[src/rtl/game_sequencer_if.sv]
// ----------------------------------------------------------------------------
// game_sequencer_if
// Bundles the sequencer <-> datapath/top-level handshake signals.
//   master : the sequencer (consumes done flags, start, link_hp; drives the
//            phase enables, game_over, frame_count, wdog_fault)
//   slave  : the datapath / top level (the opposite directions)
// Signals:
//   start, link_hp[2:0]                       restart request, Link HP
//   idle_done .. draw_vga_done                 datapath done flags (level)
//   init .. draw_to_vga                        one-hot phase enables
//   game_over, frame_count[15:0], wdog_fault   status
// ----------------------------------------------------------------------------
interface game_sequencer_if;
  logic        start;
  logic [2:0]  link_hp;
  logic        idle_done;
  logic        gen_move_done;
  logic        check_collide_done;
  logic        draw_map_done;
  logic        draw_link_done;
  logic        draw_enemies_done;
  logic        draw_vga_done;
  logic        init;
  logic        idle;
  logic        gen_move;
  logic        check_collide;
  logic        apply_act_link;
  logic        move_enemies;
  logic        draw_map;
  logic        draw_link;
  logic        draw_enemies;
  logic        draw_to_vga;
  logic        game_over;
  logic [15:0] frame_count;
  logic        wdog_fault;

  modport master (
    input  start, link_hp, idle_done, gen_move_done, check_collide_done,
           draw_map_done, draw_link_done, draw_enemies_done, draw_vga_done,
    output init, idle, gen_move, check_collide, apply_act_link, move_enemies,
           draw_map, draw_link, draw_enemies, draw_to_vga, game_over,
           frame_count, wdog_fault
  );

  modport slave (
    output start, link_hp, idle_done, gen_move_done, check_collide_done,
           draw_map_done, draw_link_done, draw_enemies_done, draw_vga_done,
    input  init, idle, gen_move, check_collide, apply_act_link, move_enemies,
           draw_map, draw_link, draw_enemies, draw_to_vga, game_over,
           frame_count, wdog_fault
  );
endinterface

[src/rtl/game_sequencer.sv]
// ----------------------------------------------------------------------------
// game_sequencer
// Frame scheduler for the game datapath: INIT once, then per frame IDLE,
// GEN_MOVE, CHECK_COLLIDE, APPLY_LINK, MOVE_ENEMIES, DRAW_MAP, DRAW_LINK,
// DRAW_ENEMIES, DRAW_VGA; GAME_OVER when Link's HP is 0 at frame end.
// Ports:
//   clock  system clock (single domain)
//   reset  synchronous, active-high
//   bus    game_sequencer_if.master (done flags in, phase enables out)
// Optional feature: define SEQ_WATCHDOG_EN to add a per-wait-state watchdog
// that forces the state to advance after WDOG_LIMIT cycles and sets a sticky
// wdog_fault. Without it, wait states wait forever and wdog_fault is 0.
// All outputs are registered decodes of the next state.
// ----------------------------------------------------------------------------
module game_sequencer #(
  parameter logic [3:0]        INIT_CYCLES = 4'd2,
  parameter int                WDOG_W      = 24,
  parameter logic [WDOG_W-1:0] WDOG_LIMIT  = 24'd2_000_000
) (
  input logic              clock,
  input logic              reset,
  game_sequencer_if.master bus
);

  // State encoding doubles as the bit position of the matching output.
  localparam logic [3:0] S_INIT          = 4'd0;
  localparam logic [3:0] S_IDLE          = 4'd1;
  localparam logic [3:0] S_GEN_MOVE      = 4'd2;
  localparam logic [3:0] S_CHECK_COLLIDE = 4'd3;
  localparam logic [3:0] S_APPLY_LINK    = 4'd4;
  localparam logic [3:0] S_MOVE_ENEMIES  = 4'd5;
  localparam logic [3:0] S_DRAW_MAP      = 4'd6;
  localparam logic [3:0] S_DRAW_LINK     = 4'd7;
  localparam logic [3:0] S_DRAW_ENEMIES  = 4'd8;
  localparam logic [3:0] S_DRAW_VGA      = 4'd9;
  localparam logic [3:0] S_GAME_OVER     = 4'd10;

  logic [3:0]  state_r;
  logic [3:0]  state_nxt_s;
  logic [3:0]  init_cnt_r;
  logic        guard_r;      // first cycle of a state: done flags are stale
  logic        wait_s;
  logic        done_sel_s;
  logic        adv_s;
  logic        wdog_hit_s;
  logic [10:0] en_nxt_s;
  logic [10:0] en_r;
  logic [15:0] frame_count_r;

  // Select the done flag belonging to the current wait state.
  always_comb begin
    wait_s     = 1'b1;
    done_sel_s = 1'b0;
    case (state_r)
      S_IDLE:          done_sel_s = bus.idle_done;
      S_GEN_MOVE:      done_sel_s = bus.gen_move_done;
      S_CHECK_COLLIDE: done_sel_s = bus.check_collide_done;
      S_DRAW_MAP:      done_sel_s = bus.draw_map_done;
      S_DRAW_LINK:     done_sel_s = bus.draw_link_done;
      S_DRAW_ENEMIES:  done_sel_s = bus.draw_enemies_done;
      S_DRAW_VGA:      done_sel_s = bus.draw_vga_done;
      default:         wait_s     = 1'b0;
    endcase
  end

  assign adv_s = wait_s & ((~guard_r & done_sel_s) | wdog_hit_s);

  // Next-state logic.
  always_comb begin
    state_nxt_s = state_r;
    case (state_r)
      S_INIT: begin
        // init_cnt_r counts cycles already shown with init high
        if (init_cnt_r >= INIT_CYCLES) state_nxt_s = S_IDLE;
        else                           state_nxt_s = S_INIT;
      end
      S_IDLE: begin
        if (adv_s) state_nxt_s = S_GEN_MOVE;
        else       state_nxt_s = S_IDLE;
      end
      S_GEN_MOVE: begin
        if (adv_s) state_nxt_s = S_CHECK_COLLIDE;
        else       state_nxt_s = S_GEN_MOVE;
      end
      S_CHECK_COLLIDE: begin
        if (adv_s) state_nxt_s = S_APPLY_LINK;
        else       state_nxt_s = S_CHECK_COLLIDE;
      end
      S_APPLY_LINK:   state_nxt_s = S_MOVE_ENEMIES;
      S_MOVE_ENEMIES: state_nxt_s = S_DRAW_MAP;
      S_DRAW_MAP: begin
        if (adv_s) state_nxt_s = S_DRAW_LINK;
        else       state_nxt_s = S_DRAW_MAP;
      end
      S_DRAW_LINK: begin
        if (adv_s) state_nxt_s = S_DRAW_ENEMIES;
        else       state_nxt_s = S_DRAW_LINK;
      end
      S_DRAW_ENEMIES: begin
        if (adv_s) state_nxt_s = S_DRAW_VGA;
        else       state_nxt_s = S_DRAW_ENEMIES;
      end
      S_DRAW_VGA: begin
        if (adv_s && (bus.link_hp == 3'd0)) state_nxt_s = S_GAME_OVER;
        else if (adv_s)                     state_nxt_s = S_IDLE;
        else                                state_nxt_s = S_DRAW_VGA;
      end
      S_GAME_OVER: begin
        if (bus.start) state_nxt_s = S_INIT;
        else           state_nxt_s = S_GAME_OVER;
      end
      default: state_nxt_s = S_INIT;
    endcase
  end

  // One-hot decode of the next state; bit 10 is game_over.
  always_comb begin
    en_nxt_s = 11'(11'd1 << state_nxt_s);
  end

  // State, INIT counter, guard, frame counter and output registers.
  always_ff @(posedge clock) begin
    if (reset) begin
      state_r       <= S_INIT;
      init_cnt_r    <= 4'd0;
      guard_r       <= 1'b1;
      en_r          <= 11'd0;
      frame_count_r <= 16'd0;
    end else begin
      state_r <= state_nxt_s;
      guard_r <= (state_nxt_s != state_r);
      en_r    <= en_nxt_s;
      // Entering INIT from GAME_OVER already shows one init cycle.
      if (state_nxt_s != S_INIT)   init_cnt_r <= 4'd0;
      else if (state_r == S_INIT)  init_cnt_r <= init_cnt_r + 4'd1;
      else                         init_cnt_r <= 4'd1;
      if (state_r == S_GAME_OVER && state_nxt_s == S_INIT)
        frame_count_r <= 16'd0;
      else if (state_r == S_DRAW_VGA && adv_s)
        frame_count_r <= frame_count_r + 16'd1;
      else
        frame_count_r <= frame_count_r;
    end
  end

`ifdef SEQ_WATCHDOG_EN
  logic [WDOG_W-1:0] wdog_cnt_r;
  logic              wdog_fault_r;

  // Timeout fires on the cycle the count would reach WDOG_LIMIT.
  assign wdog_hit_s = wait_s &&
                      (wdog_cnt_r == (WDOG_LIMIT - {{(WDOG_W-1){1'b0}}, 1'b1}));

  // Watchdog counter (cleared on state entry) and sticky fault flag.
  always_ff @(posedge clock) begin
    if (reset) begin
      wdog_cnt_r   <= {WDOG_W{1'b0}};
      wdog_fault_r <= 1'b0;
    end else begin
      if (state_nxt_s != state_r) wdog_cnt_r <= {WDOG_W{1'b0}};
      else if (wait_s)            wdog_cnt_r <= wdog_cnt_r + {{(WDOG_W-1){1'b0}}, 1'b1};
      else                        wdog_cnt_r <= wdog_cnt_r;
      if (wdog_hit_s) wdog_fault_r <= 1'b1;
      else            wdog_fault_r <= wdog_fault_r;
    end
  end

  assign bus.wdog_fault = wdog_fault_r;
`else
  logic unused_wdog_s;
  assign unused_wdog_s  = ^WDOG_LIMIT;
  assign wdog_hit_s     = 1'b0;
  assign bus.wdog_fault = 1'b0;
`endif

  assign bus.init           = en_r[0];
  assign bus.idle           = en_r[1];
  assign bus.gen_move       = en_r[2];
  assign bus.check_collide  = en_r[3];
  assign bus.apply_act_link = en_r[4];
  assign bus.move_enemies   = en_r[5];
  assign bus.draw_map       = en_r[6];
  assign bus.draw_link      = en_r[7];
  assign bus.draw_enemies   = en_r[8];
  assign bus.draw_to_vga    = en_r[9];
  assign bus.game_over      = en_r[10];
  assign bus.frame_count    = frame_count_r;

endmodule

[src/flat_wrapper.sv]
// flat-port wrapper written by rule: the top's interface ports become plain ports
module game_sequencer_flat 
#(
  parameter logic [3:0]        INIT_CYCLES = 4'd2,
  parameter int                WDOG_W      = 24,
  parameter logic [WDOG_W-1:0] WDOG_LIMIT  = 24'd2_000_000
)
  (clock, reset, bus_start, bus_link_hp, bus_idle_done, bus_gen_move_done, bus_check_collide_done, bus_draw_map_done, bus_draw_link_done, bus_draw_enemies_done, bus_draw_vga_done, bus_init, bus_idle, bus_gen_move, bus_check_collide, bus_apply_act_link, bus_move_enemies, bus_draw_map, bus_draw_link, bus_draw_enemies, bus_draw_to_vga, bus_game_over, bus_frame_count, bus_wdog_fault);
  game_sequencer_if bus_i ();
  input logic clock;
  input logic reset;
  input wire logic [$bits(bus_i.start)-1:0] bus_start;
  input wire logic [$bits(bus_i.link_hp)-1:0] bus_link_hp;
  input wire logic [$bits(bus_i.idle_done)-1:0] bus_idle_done;
  input wire logic [$bits(bus_i.gen_move_done)-1:0] bus_gen_move_done;
  input wire logic [$bits(bus_i.check_collide_done)-1:0] bus_check_collide_done;
  input wire logic [$bits(bus_i.draw_map_done)-1:0] bus_draw_map_done;
  input wire logic [$bits(bus_i.draw_link_done)-1:0] bus_draw_link_done;
  input wire logic [$bits(bus_i.draw_enemies_done)-1:0] bus_draw_enemies_done;
  input wire logic [$bits(bus_i.draw_vga_done)-1:0] bus_draw_vga_done;
  output wire logic [$bits(bus_i.init)-1:0] bus_init;
  output wire logic [$bits(bus_i.idle)-1:0] bus_idle;
  output wire logic [$bits(bus_i.gen_move)-1:0] bus_gen_move;
  output wire logic [$bits(bus_i.check_collide)-1:0] bus_check_collide;
  output wire logic [$bits(bus_i.apply_act_link)-1:0] bus_apply_act_link;
  output wire logic [$bits(bus_i.move_enemies)-1:0] bus_move_enemies;
  output wire logic [$bits(bus_i.draw_map)-1:0] bus_draw_map;
  output wire logic [$bits(bus_i.draw_link)-1:0] bus_draw_link;
  output wire logic [$bits(bus_i.draw_enemies)-1:0] bus_draw_enemies;
  output wire logic [$bits(bus_i.draw_to_vga)-1:0] bus_draw_to_vga;
  output wire logic [$bits(bus_i.game_over)-1:0] bus_game_over;
  output wire logic [$bits(bus_i.frame_count)-1:0] bus_frame_count;
  output wire logic [$bits(bus_i.wdog_fault)-1:0] bus_wdog_fault;
  assign bus_i.start = bus_start;
  assign bus_i.link_hp = bus_link_hp;
  assign bus_i.idle_done = bus_idle_done;
  assign bus_i.gen_move_done = bus_gen_move_done;
  assign bus_i.check_collide_done = bus_check_collide_done;
  assign bus_i.draw_map_done = bus_draw_map_done;
  assign bus_i.draw_link_done = bus_draw_link_done;
  assign bus_i.draw_enemies_done = bus_draw_enemies_done;
  assign bus_i.draw_vga_done = bus_draw_vga_done;
  assign bus_init = bus_i.init;
  assign bus_idle = bus_i.idle;
  assign bus_gen_move = bus_i.gen_move;
  assign bus_check_collide = bus_i.check_collide;
  assign bus_apply_act_link = bus_i.apply_act_link;
  assign bus_move_enemies = bus_i.move_enemies;
  assign bus_draw_map = bus_i.draw_map;
  assign bus_draw_link = bus_i.draw_link;
  assign bus_draw_enemies = bus_i.draw_enemies;
  assign bus_draw_to_vga = bus_i.draw_to_vga;
  assign bus_game_over = bus_i.game_over;
  assign bus_frame_count = bus_i.frame_count;
  assign bus_wdog_fault = bus_i.wdog_fault;
  game_sequencer #(.INIT_CYCLES(INIT_CYCLES), .WDOG_W(WDOG_W), .WDOG_LIMIT(WDOG_LIMIT)) u_core (.clock(clock), .reset(reset), .bus(bus_i));
endmodule
[config.mk]
export PLATFORM = ihp-sg13g2
export DESIGN_NAME = game_sequencer_flat
export DESIGN_NICKNAME = d
export VERILOG_FILES = /design/src/rtl/game_sequencer_if.sv /design/src/rtl/game_sequencer.sv /design/src/flat_wrapper.sv
export SDC_FILE = /design/constraint.sdc
export NUM_CORES = 1
export LEC_CHECK = 0
export ABC_AREA = 1
export ABC_CLOCK_PERIOD_IN_PS = 4000
export BUFFER_PORTS_ARGS = -buffer_cell sg13g2_buf_2
export CAP_MARGIN = 20
export CORE_MARGIN = 22
export CORE_UTILIZATION = 30
export CTS_CLUSTER_DIAMETER = 100
export DETAILED_ROUTE_END_ITERATION = 6
export HOLD_SLACK_MARGIN = 0.05
export SETUP_SLACK_MARGIN = 0.15
export SYNTH_ARGS = -nofsm -noshare
export SYNTH_HDL_FRONTEND = slang
export SYNTH_SLANG_ARGS = --single-unit
[constraint.sdc]
create_clock -name clock -period 4 [get_ports clock]
set_input_delay 0.2 -clock clock [delete_from_list [all_inputs] [get_ports clock]]
set_output_delay 0.2 -clock clock [all_outputs]
set_load 0.005 [all_outputs]
==> Yosys cells after proc, flatten, opt, wreduce, memory -nomap -nowiden <==
Index checks and enable logic that the tools add are counted.
{ "totals": {"register_bits": 36, "inputBits": 13, "out_inout_bits": 28, "wordCells": 50} }
{ "classes": {"add_sub_neg": 2, "n_lt_le_gt_ge": 1, "n_eq_ne": 11, "n_shift": 1, "mux": 14, "bitwise": 4, "n_reduce_logical": 11} }
{ "ops": {"columns": ["op", "count"], "rows": [
  ["$pmux W4 S11", 1],
  ["$add A16 B1 Y16 const B", 1],
  ["$eq A4 B3 Y1 const B", 4],
  ["$mux W4", 4],
  ["$eq A4 B4 Y1 const B", 3],
  ["$shl A1 B4 Y11 const A", 1],
  ["$eq A4 B2 Y1 const B", 2],
  ["$logic_not A4 Y1", 2],
  ["$pmux W1 S7", 1],
  ["$reduce_or A7 Y1", 1],
  ["$mux W1", 6],
  ["$add A4 B1 Y4 const B", 1],
  ["$eq A4 B1 Y1 const B", 1],
  ["$ge A4 B2 Y1 const B", 1],
  ["$ne A4 B4 Y1", 1],
  ["$reduce_bool A4 Y1", 1],
  ["$reduce_or A2 Y1", 2],
  ["$logic_and A1 B1 Y1", 3],
  ["$logic_not A3 Y1", 1],
  ["$mux W3", 1],
  ["$reduce_or A3 Y1", 1],
  ["$and A1 B1 Y1", 2],
  ["$mux W2", 1],
  ["$not A1 Y1", 2]
]} }

==> Logic depth before layout (Yosys ltp) <==
Gate-level depths: netlist (run 1).
{ "logic_depth": {"depth_word": 10, "mapped_depth": 15, "ltp_nobuf": 15} }

==> Worst setup path after synthesis (run 1) <==
No wires, ideal clock.
{ "synth_path": {"path_type": "flip-flop to flip-flop", "start": "reg u_core.state_r[0]", "end": "reg u_core.frame_count_r[15], in the netlist u_core.bus.frame_count[15]", "setup_time_ns": 0.119, "arrival_time_ns": 1.222, "required_ns": 3.881, "path_slack_ns": 2.659, "stages_incl_launch_ff": 14, "path_buffers": 0, "period_less_slack_ns": 1.341, "path_cell_list": "dfrbpq_1 -> inv_4 -> nor2_1 -> nand3_1 -> nand2_1 -> nor2_2 -> nand2_2 -> nand2_2 -> nor2_2 -> nand2_1 -> nor2b_2 -> nand2_2 -> xor2_1 -> nor2_2"} }
{ "synth_via": {"elab_chain_cells": 10, "elab_cells_between_ends": 30, "classes_between": "10 x eq/ne; 11 x mux; 2 x bitwise; 7 x reduce/logical"} }
{ "synth_rtl": {"columns": ["element", "line", "rtl"], "rows": [
  ["start: declaration", "game_sequencer.sv:38", "logic [3:0] state_r;"],
  ["start signal: assignment", "game_sequencer.sv:130", "state_r <= state_nxt_s;"],
  ["$eq A4 B4 Y1, or another cell as far along", "game_sequencer.sv:54, game_sequencer.sv:71, game_sequencer.sv:139", null],
  ["$pmux W1 S7 or $reduce_or A7 Y1 (tied branches)", null, null],
  ["$and A1 B1 Y1 or $mux W1 (tied branches)", "game_sequencer.sv:66, game_sequencer.sv:54", null],
  ["$and A1 B1 Y1", "game_sequencer.sv:66", "assign adv_s = wait_s & ((~guard_r & done_sel_s) | wdog_hit_s);"],
  ["$mux W4 or $logic_and A1 B1 Y1 (tied branches)", "game_sequencer.sv:105, game_sequencer.sv:104", null],
  ["$mux W4", "game_sequencer.sv:104", "if (adv_s && (bus.link_hp == 3'd0)) state_nxt_s = S_GAME_OVER;"],
  ["$pmux W4 S11", "game_sequencer.sv:71", "case (state_r)"],
  ["$logic_not A4 Y1", "game_sequencer.sv:137", "if (state_r == S_GAME_OVER && state_nxt_s == S_INIT)"],
  ["$logic_and A1 B1 Y1", "game_sequencer.sv:137", null],
  ["$reduce_or A2 Y1 (no source line)", null, null],
  ["end signal: assignment", "game_sequencer.sv:140", "frame_count_r <= frame_count_r + 16'd1;"],
  ["end signal: assignment", "game_sequencer.sv:142", "frame_count_r <= frame_count_r;"],
  ["end: declaration", "game_sequencer.sv:48", "logic [15:0] frame_count_r;"]
]} }
Several ways; a longest one is shown, not always the timed one.
A chain may end at the register's enable or synchronous reset.

==> Worst setup path in the final report (run 1) <==
{ "layout_path": {"start": "reg u_core.state_r[0]", "end": "reg u_core.frame_count_r[4], in the netlist u_core.bus.frame_count[4]"} }
The elaborated chain is that of the path after synthesis.

==> results of run 1 <==
synth_stat cells, drive strengths merged:
library cell and instances:
nand4 1, tielo 1, inv 33, xnor2 5, nor4 1, buf 3, nor2b 7, nor3 19
and2 2, dfrbpq 36, xor2 2, nand2 38, a21oi 10, o21ai 1, a21o 1, nor2 47
nand3 15, tiehi 1
power by group through the flow:
| stage | clock network [uW] | logic [uW] | registers (uW) |
|---|---|---|---|
| global route | 190 | 47.0 | 500 |
| global placement | 0 | 40.2 | 506 |
| floorplan | 0 | 27.7 | 505 |
| CTS | 175 | 40.2 | 500 |
| detailed placement | 0 | 40.1 | 506 |
| finish | 167 | 40.4 | 500 |
state kept, by name (all words and copies together) (netlist names):
name	flops
u_core.guard_r	1
u_core.init_cnt_r	4
u_core.bus.frame_count	16
u_core.en_r	11
u_core.state_r	4
metal layers:
metal	GRT usage	part of all wire	up-vias
Metal2	0.108	0.59	592
Metal4	0	0.0047	0
Metal5	0	0	-
Metal3	0.0541	0.40	8
Metal1	-	-	856
cells by family after synthesis:
logic type	synth area share
AND/OR/NAND/NOR	0.334
flip-flops	0.530
buffers and inverters	0.0671
AO/OA/AOI/OAI	0.0338
XOR/XNOR	0.0305
other	0.00436
worst paths after layout:
check                                       start                                endpoint  cells past startpoint
setup / recovery     u_core.state_r[0]$_SDFF_PP0_  u_core.bus.frame_count[4]$_SDFFE_PP0P_                     13
hold / removal                              reset            u_core.state_r[1]$_SDFF_PP0_                      2
setup reg to reg     u_core.state_r[0]$_SDFF_PP0_  u_core.bus.frame_count[4]$_SDFFE_PP0P_                     13
hold reg to reg   u_core.init_cnt_r[0]$_SDFF_PP0_         u_core.init_cnt_r[0]$_SDFF_PP0_                      1
metrics by stage:
step	utilization	hold slack, ns	setup WS, ns	std cells
after global placement	0.367	0.272	2.27	298
after detailed placement	0.367	0.277	2.28	298
after floorplan	-	0.256	2.66	260
after CTS	0.381	0.124	2.28	311
final	0.381	0.133	2.29	311
after global routing	0.381	0.115	2.07	311
final cells by class:
class,count,area [sq um]
Multi-Input combinational cell,149,1330
Clock inverter,4,21.8
Inverter,33,198
Timing Repair Buffer,41,368
Tie cell,39,283
Clock buffer,9,131
Fill cell,719,6640
Sequential cell,36,1760
==> flow_summary.json, run 1 <==
{
  "status": "finished, final reports clean",
  "hold_path.class": "in -> reg",
  "cap_violations": 0,
  "clk_path_buf_depth": 2,
  "grt_pass1_vias": 1559,
  "pwr-share-clk": 0.237,
  "dr_wl_metal3_mm": 2.39,
  "worst-path-buf-inv": 3,
  "start_util": 0.310,
  "drt-metal2-wl_mm": 3.55,
  "place.gp.congestion": 0.482,
  "leakagePower_uw": 0.425,
  "ys_warn_count": 1,
  "rows": 27,
  "synth_cell_types": 25,
  "internal-power_uw": 596,
  "tritoncts": "built",
  "critical_path.endpoint_type": "flop",
  "synth_area_per_cell_sq_um": 14.9,
  "overflow": 0,
  "place_area_sq_um": 3940,
  "powerDensity_nw_per_um2": 173,
  "drtIter0Drc": 103,
  "syn_to_final_growth_pct": 23.0,
  "die_height_um": 149,
  "ant_nets": 0,
  "antenna_found_initial": 0,
  "wl_metal4_um": 28,
  "tightest_slew_ns": 0.249,
  "p_comb_frac": 0.057,
  "die_width_um": 149,
  "fmax_mhz": 586,
  "cp_top_family": "simple AND/OR/NAND/NOR gates",
  "setup_viol": 0,
  "synth_top_area_cell": "dfrbpq_1",
  "drt-vias-per-instance": 4.68,
  "critPathSlowestCell": "dfrbpq_1",
  "dieArea_sq_um": 22300,
  "nNetsFinal": 322,
  "cts_num_sinks": 36,
  "rsz0062_at_grt": "false",
  "via_count": 1456,
  "critPathKind": "reg -> reg",
  "hold_viol": 0,
  "grt_pass1_wl_mm": 9.40,
  "wl_per_cell_um": 19.2,
  "drv_fanout": 0,
  "grt_usage": 0.0388,
  "yosysSeqAreaShare": 0.530,
  "final_cell_mix": "nor2_1 (40), buf_2 (39), dfrbpq_1 (36), tiehi (36), inv_1 (33)",
  "grt_max_degree": 9,
  "dr.pass1.iters": 4,
  "ir_worst_vdd_mv": 1.92,
  "syn_inst": 223,
  "cts_resized": 0,
  "tns_ns": 0,
  "synthTopCellsByArea": "dfrbpq_1 (53%), nor2_1 (8.7%), nand2_1 (6.8%)",
  "relSlewSlack": 0.901,
  "critPathMaxStageDelay_ns": 0.26,
  "htree_levels": 3,
  "finalPower_uw": 708,
  "cts_hold_buf": 0,
  "worstPathCellList": "inv_4 > nor2_1 > nand3_1 > nand2_1 > nor2_2 > nand2_2 > nand3_1 > nand2_1 > nand3_1 > o21ai_1 > buf_1 > buf_1 > nor3_1",
  "final_area_sq_um": 4090,
  "final_layout_size_suffix_gt1_frac": 0.232,
  "slew_violations": 0,
  "yosysTopAreaCellShare": 0.530,
  "fin_crit_sh": 0.427,
  "layout_commonest_cell": "nor2_1",
  "fin_crit_ns": 1.71,
  "core_area_sq_um": 10700,
  "placement.io_buffers": 39,
  "crit_top_cell": "nand3_1",
  "p_sw_uw": 112,
  "clk_pin_slew_ns": 0.04,
  "dp_hpwl_mm": 4.90,
  "root_buffer": "buf_4",
  "startpoint_type": "flop",
  "tap_cells": 0,
  "cp.arrival_ns": 1.81,
  "syn_area_sq_um": 3330,
  "required_ns": 4.10,
  "synth_seq_cells": 36,
  "diodes": 0,
  "p_seq_frac": 0.706,
  "drc": 0,
  "p_sw_frac": 0.158,
  "cts_buffers": 9,
  "routed_wl_mm": 5.96,
  "clock_latency_ns": 0.22,
  "fin_skew_ns": 0.00516,
  "r2r_slack_ns": 2.29,
  "postCtsSetupRepairBufs": 0,
  "io_pins": 41,
  "crit_path_max_fanout": 8
}
(Power assumes the default switching activity.)
==> run 2, diff against run 1 <==
ABC_AREA = 0   (was 1)
ABC_CLOCK_PERIOD_IN_PS = 1700   (was 4000)
clock period = 1.7 ns   (was 4 ns; I/O delays follow)
==> flow_summary.json, run 2 <==
{
  "tritoncts": "built",
  "clk_pin_slew_ns": 0.04,
  "synth_cell_types": 32,
  "synth_top_area_cell": "dfrbpq_1",
  "ant_nets": 0,
  "leakagePower_uw": 0.443,
  "syn_to_final_growth_pct": 29.0,
  "synth_area_per_cell_sq_um": 16.7,
  "grt_usage": 0.0420,
  "drc": 0,
  "diodes": 0,
  "crit_path_max_fanout": 6,
  "cts_num_sinks": 36,
  "final_cell_mix": "buf_2 (46), tiehi (36), dfrbpq_1 (32)",
  "cts_buffers": 9,
  "startpoint_type": "flop",
  "htree_levels": 3,
  "grt_max_degree": 9,
  "placement.io_buffers": 39,
  "dr.pass1.iters": 4,
  "slew_violations": 0,
  "synth_seq_cells": 36,
  "drt-metal2-wl_mm": 4.02,
  "wl_metal4_um": 228,
  "via_count": 1745,
  "nNetsFinal": 335,
  "dp_hpwl_mm": 5.52,
  "drtIter0Drc": 54,
  "required_ns": 1.81,
  "root_buffer": "buf_4",
  "status": "finished, final reports clean",
  "tightest_slew_ns": 0.299,
  "clk_path_buf_depth": 2,
  "grt_pass1_vias": 1703,
  "yosysSeqAreaShare": 0.500,
  "syn_area_sq_um": 3530,
  "fmax_mhz": 652,
  "relSlewSlack": 0.881,
  "core_area_sq_um": 11400,
  "critical_path.endpoint_type": "flop",
  "die_height_um": 152,
  "dieArea_sq_um": 23300,
  "drt-vias-per-instance": 5.39,
  "synthTopCellsByArea": "dfrbpq_1 (50%), and2_1 (4.4%), a21oi_1 (3.6%)",
  "drv_fanout": 0,
  "yosysTopAreaCellShare": 0.500,
  "hold_viol": 0,
  "finalPower_uw": 1670,
  "antenna_found_initial": 0,
  "ys_warn_count": 1,
  "overflow": 0,
  "fin_skew_ns": 0.00563,
  "layout_commonest_cell": "buf_2",
  "syn_inst": 211,
  "tap_cells": 0,
  "hold_path.class": "in -> reg",
  "die_width_um": 152,
  "rsz0062_at_grt": "true",
  "powerDensity_nw_per_um2": 367,
  "start_util": 0.309,
  "fin_crit_ns": 1.53,
  "synth_ff_type": "dfrbpq_1",
  "io_pins": 41,
  "clock_latency_ns": 0.23,
  "largest_reg_flops": 16,
  "cp.arrival_ns": 1.64,
  "rows": 28,
  "final_layout_size_suffix_gt1_frac": 0.244,
  "post-synth-top-count-cell": "dfrbpq_1",
  "critPathKind": "reg -> reg",
  "post-route-util": 0.399,
  "fin_crit_sh": 0.902,
  "place.gp.congestion": 0.503,
  "cap_violations": 0,
  "fillers": 744,
  "grt_pass1_wl_mm": 10.7,
  "dr_wl_metal3_mm": 2.90,
  "ir_worst_vdd_mv": 2.83,
  "synth_commonest_cells": "dfrbpq_1 (36), and2_1 (17), nor2_1 (17)",
  "tns_ns": 0,
  "setup_viol": 0,
  "routed_wl_mm": 7.15,
  "wl_per_cell_um": 22.1
}
run 2: power by group:
part           switching (uW)  internal, uW  total (uW)
clock network             199           201         400
registers                7.64          1160        1170
logic                    58.5          46.0         105
run 2: area by class of cell:
type,count,area (sq um),share of cell area
flip-flops and latches,36,1770,0.389
clock inverters,4,21.8,0.00478
inverters,9,52.6,0.0115
repair buffers,77,682,0.150
clock buffers,9,131,0.0287
multi-input cells,150,1610,0.354
tie cells,39,283,0.0621
run 2: per-stage QoR:
stage | worst slack [ns] | cells | area, sq um | hold slack, ns
2_1_floorplan | 0.223 | 248 | 3800 | 0.225
3_3_place_gp | 0.0246 | 292 | 4140 | 0.294
4_1_cts | 0.152 | 308 | 4370 | 0.0958
5_1_grt | 0.106 | 324 | 4560 | 0.0878
6_report | 0.167 | 324 | 4560 | 0.105
3_5_place_dp | 0.0170 | 292 | 4140 | 0.292
run 2: final timing paths:
kind / startpoint / to / slack [ns] / depth (start not counted)
worst max-delay path: u_core.state_r[2]$_SDFF_PP0_ / u_core.guard_r$_SDFF_PP1_ / 0.17 / 8
worst min-delay path: bus_start / u_core.bus.frame_count[2]$_SDFFE_PP0P_ / 0.11 / 3
worst max register to register: u_core.state_r[2]$_SDFF_PP0_ / u_core.guard_r$_SDFF_PP1_ / 0.17 / 8
worst min register to register: u_core.bus.frame_count[15]$_SDFFE_PP0P_ / u_core.bus.frame_count[15]$_SDFFE_PP0P_ / 0.32 / 2
run 2: cells by family (layout without fill, tap and decap cells):
group	Yosys count	count (layout)	share of synthesized area
simple gates	101	101	0.282
compound gates	37	37	0.106
flops	36	36	0.500
buf+inv	23	99	0.0555
xor+xnor	8	8	0.0329
mux	4	4	0.0206
other cells	2	39	0.00411
run 2: critical path, cell delays in order (launching register included):
cell and delay, ns:
dfrbpq_2 0.23, mux2_1 0.18, nand3_1 0.06, a21o_1 0.13, and3_2 0.16, mux2_1 0.18, a221oi_1 0.16, buf_2 0.15
mux2_1 0.17
run 2: per-layer routing:
layer   global-route usage  vias up  part of all wire
Metal3              0.0633       38              0.41
Metal5                   0        -                 0
Metal2               0.111      755              0.56
Metal4                   0        0             0.032
Metal1                   -      952                 -
run 2: repair_timing:
action	4_1_cts	5_1_grt
resized for setup	12	16
pin swaps	1	12
endpoints found under the setup margin	24	25
endpoints found under the hold margin	1	0
hold buffers	1	0
setup buffers	2	16
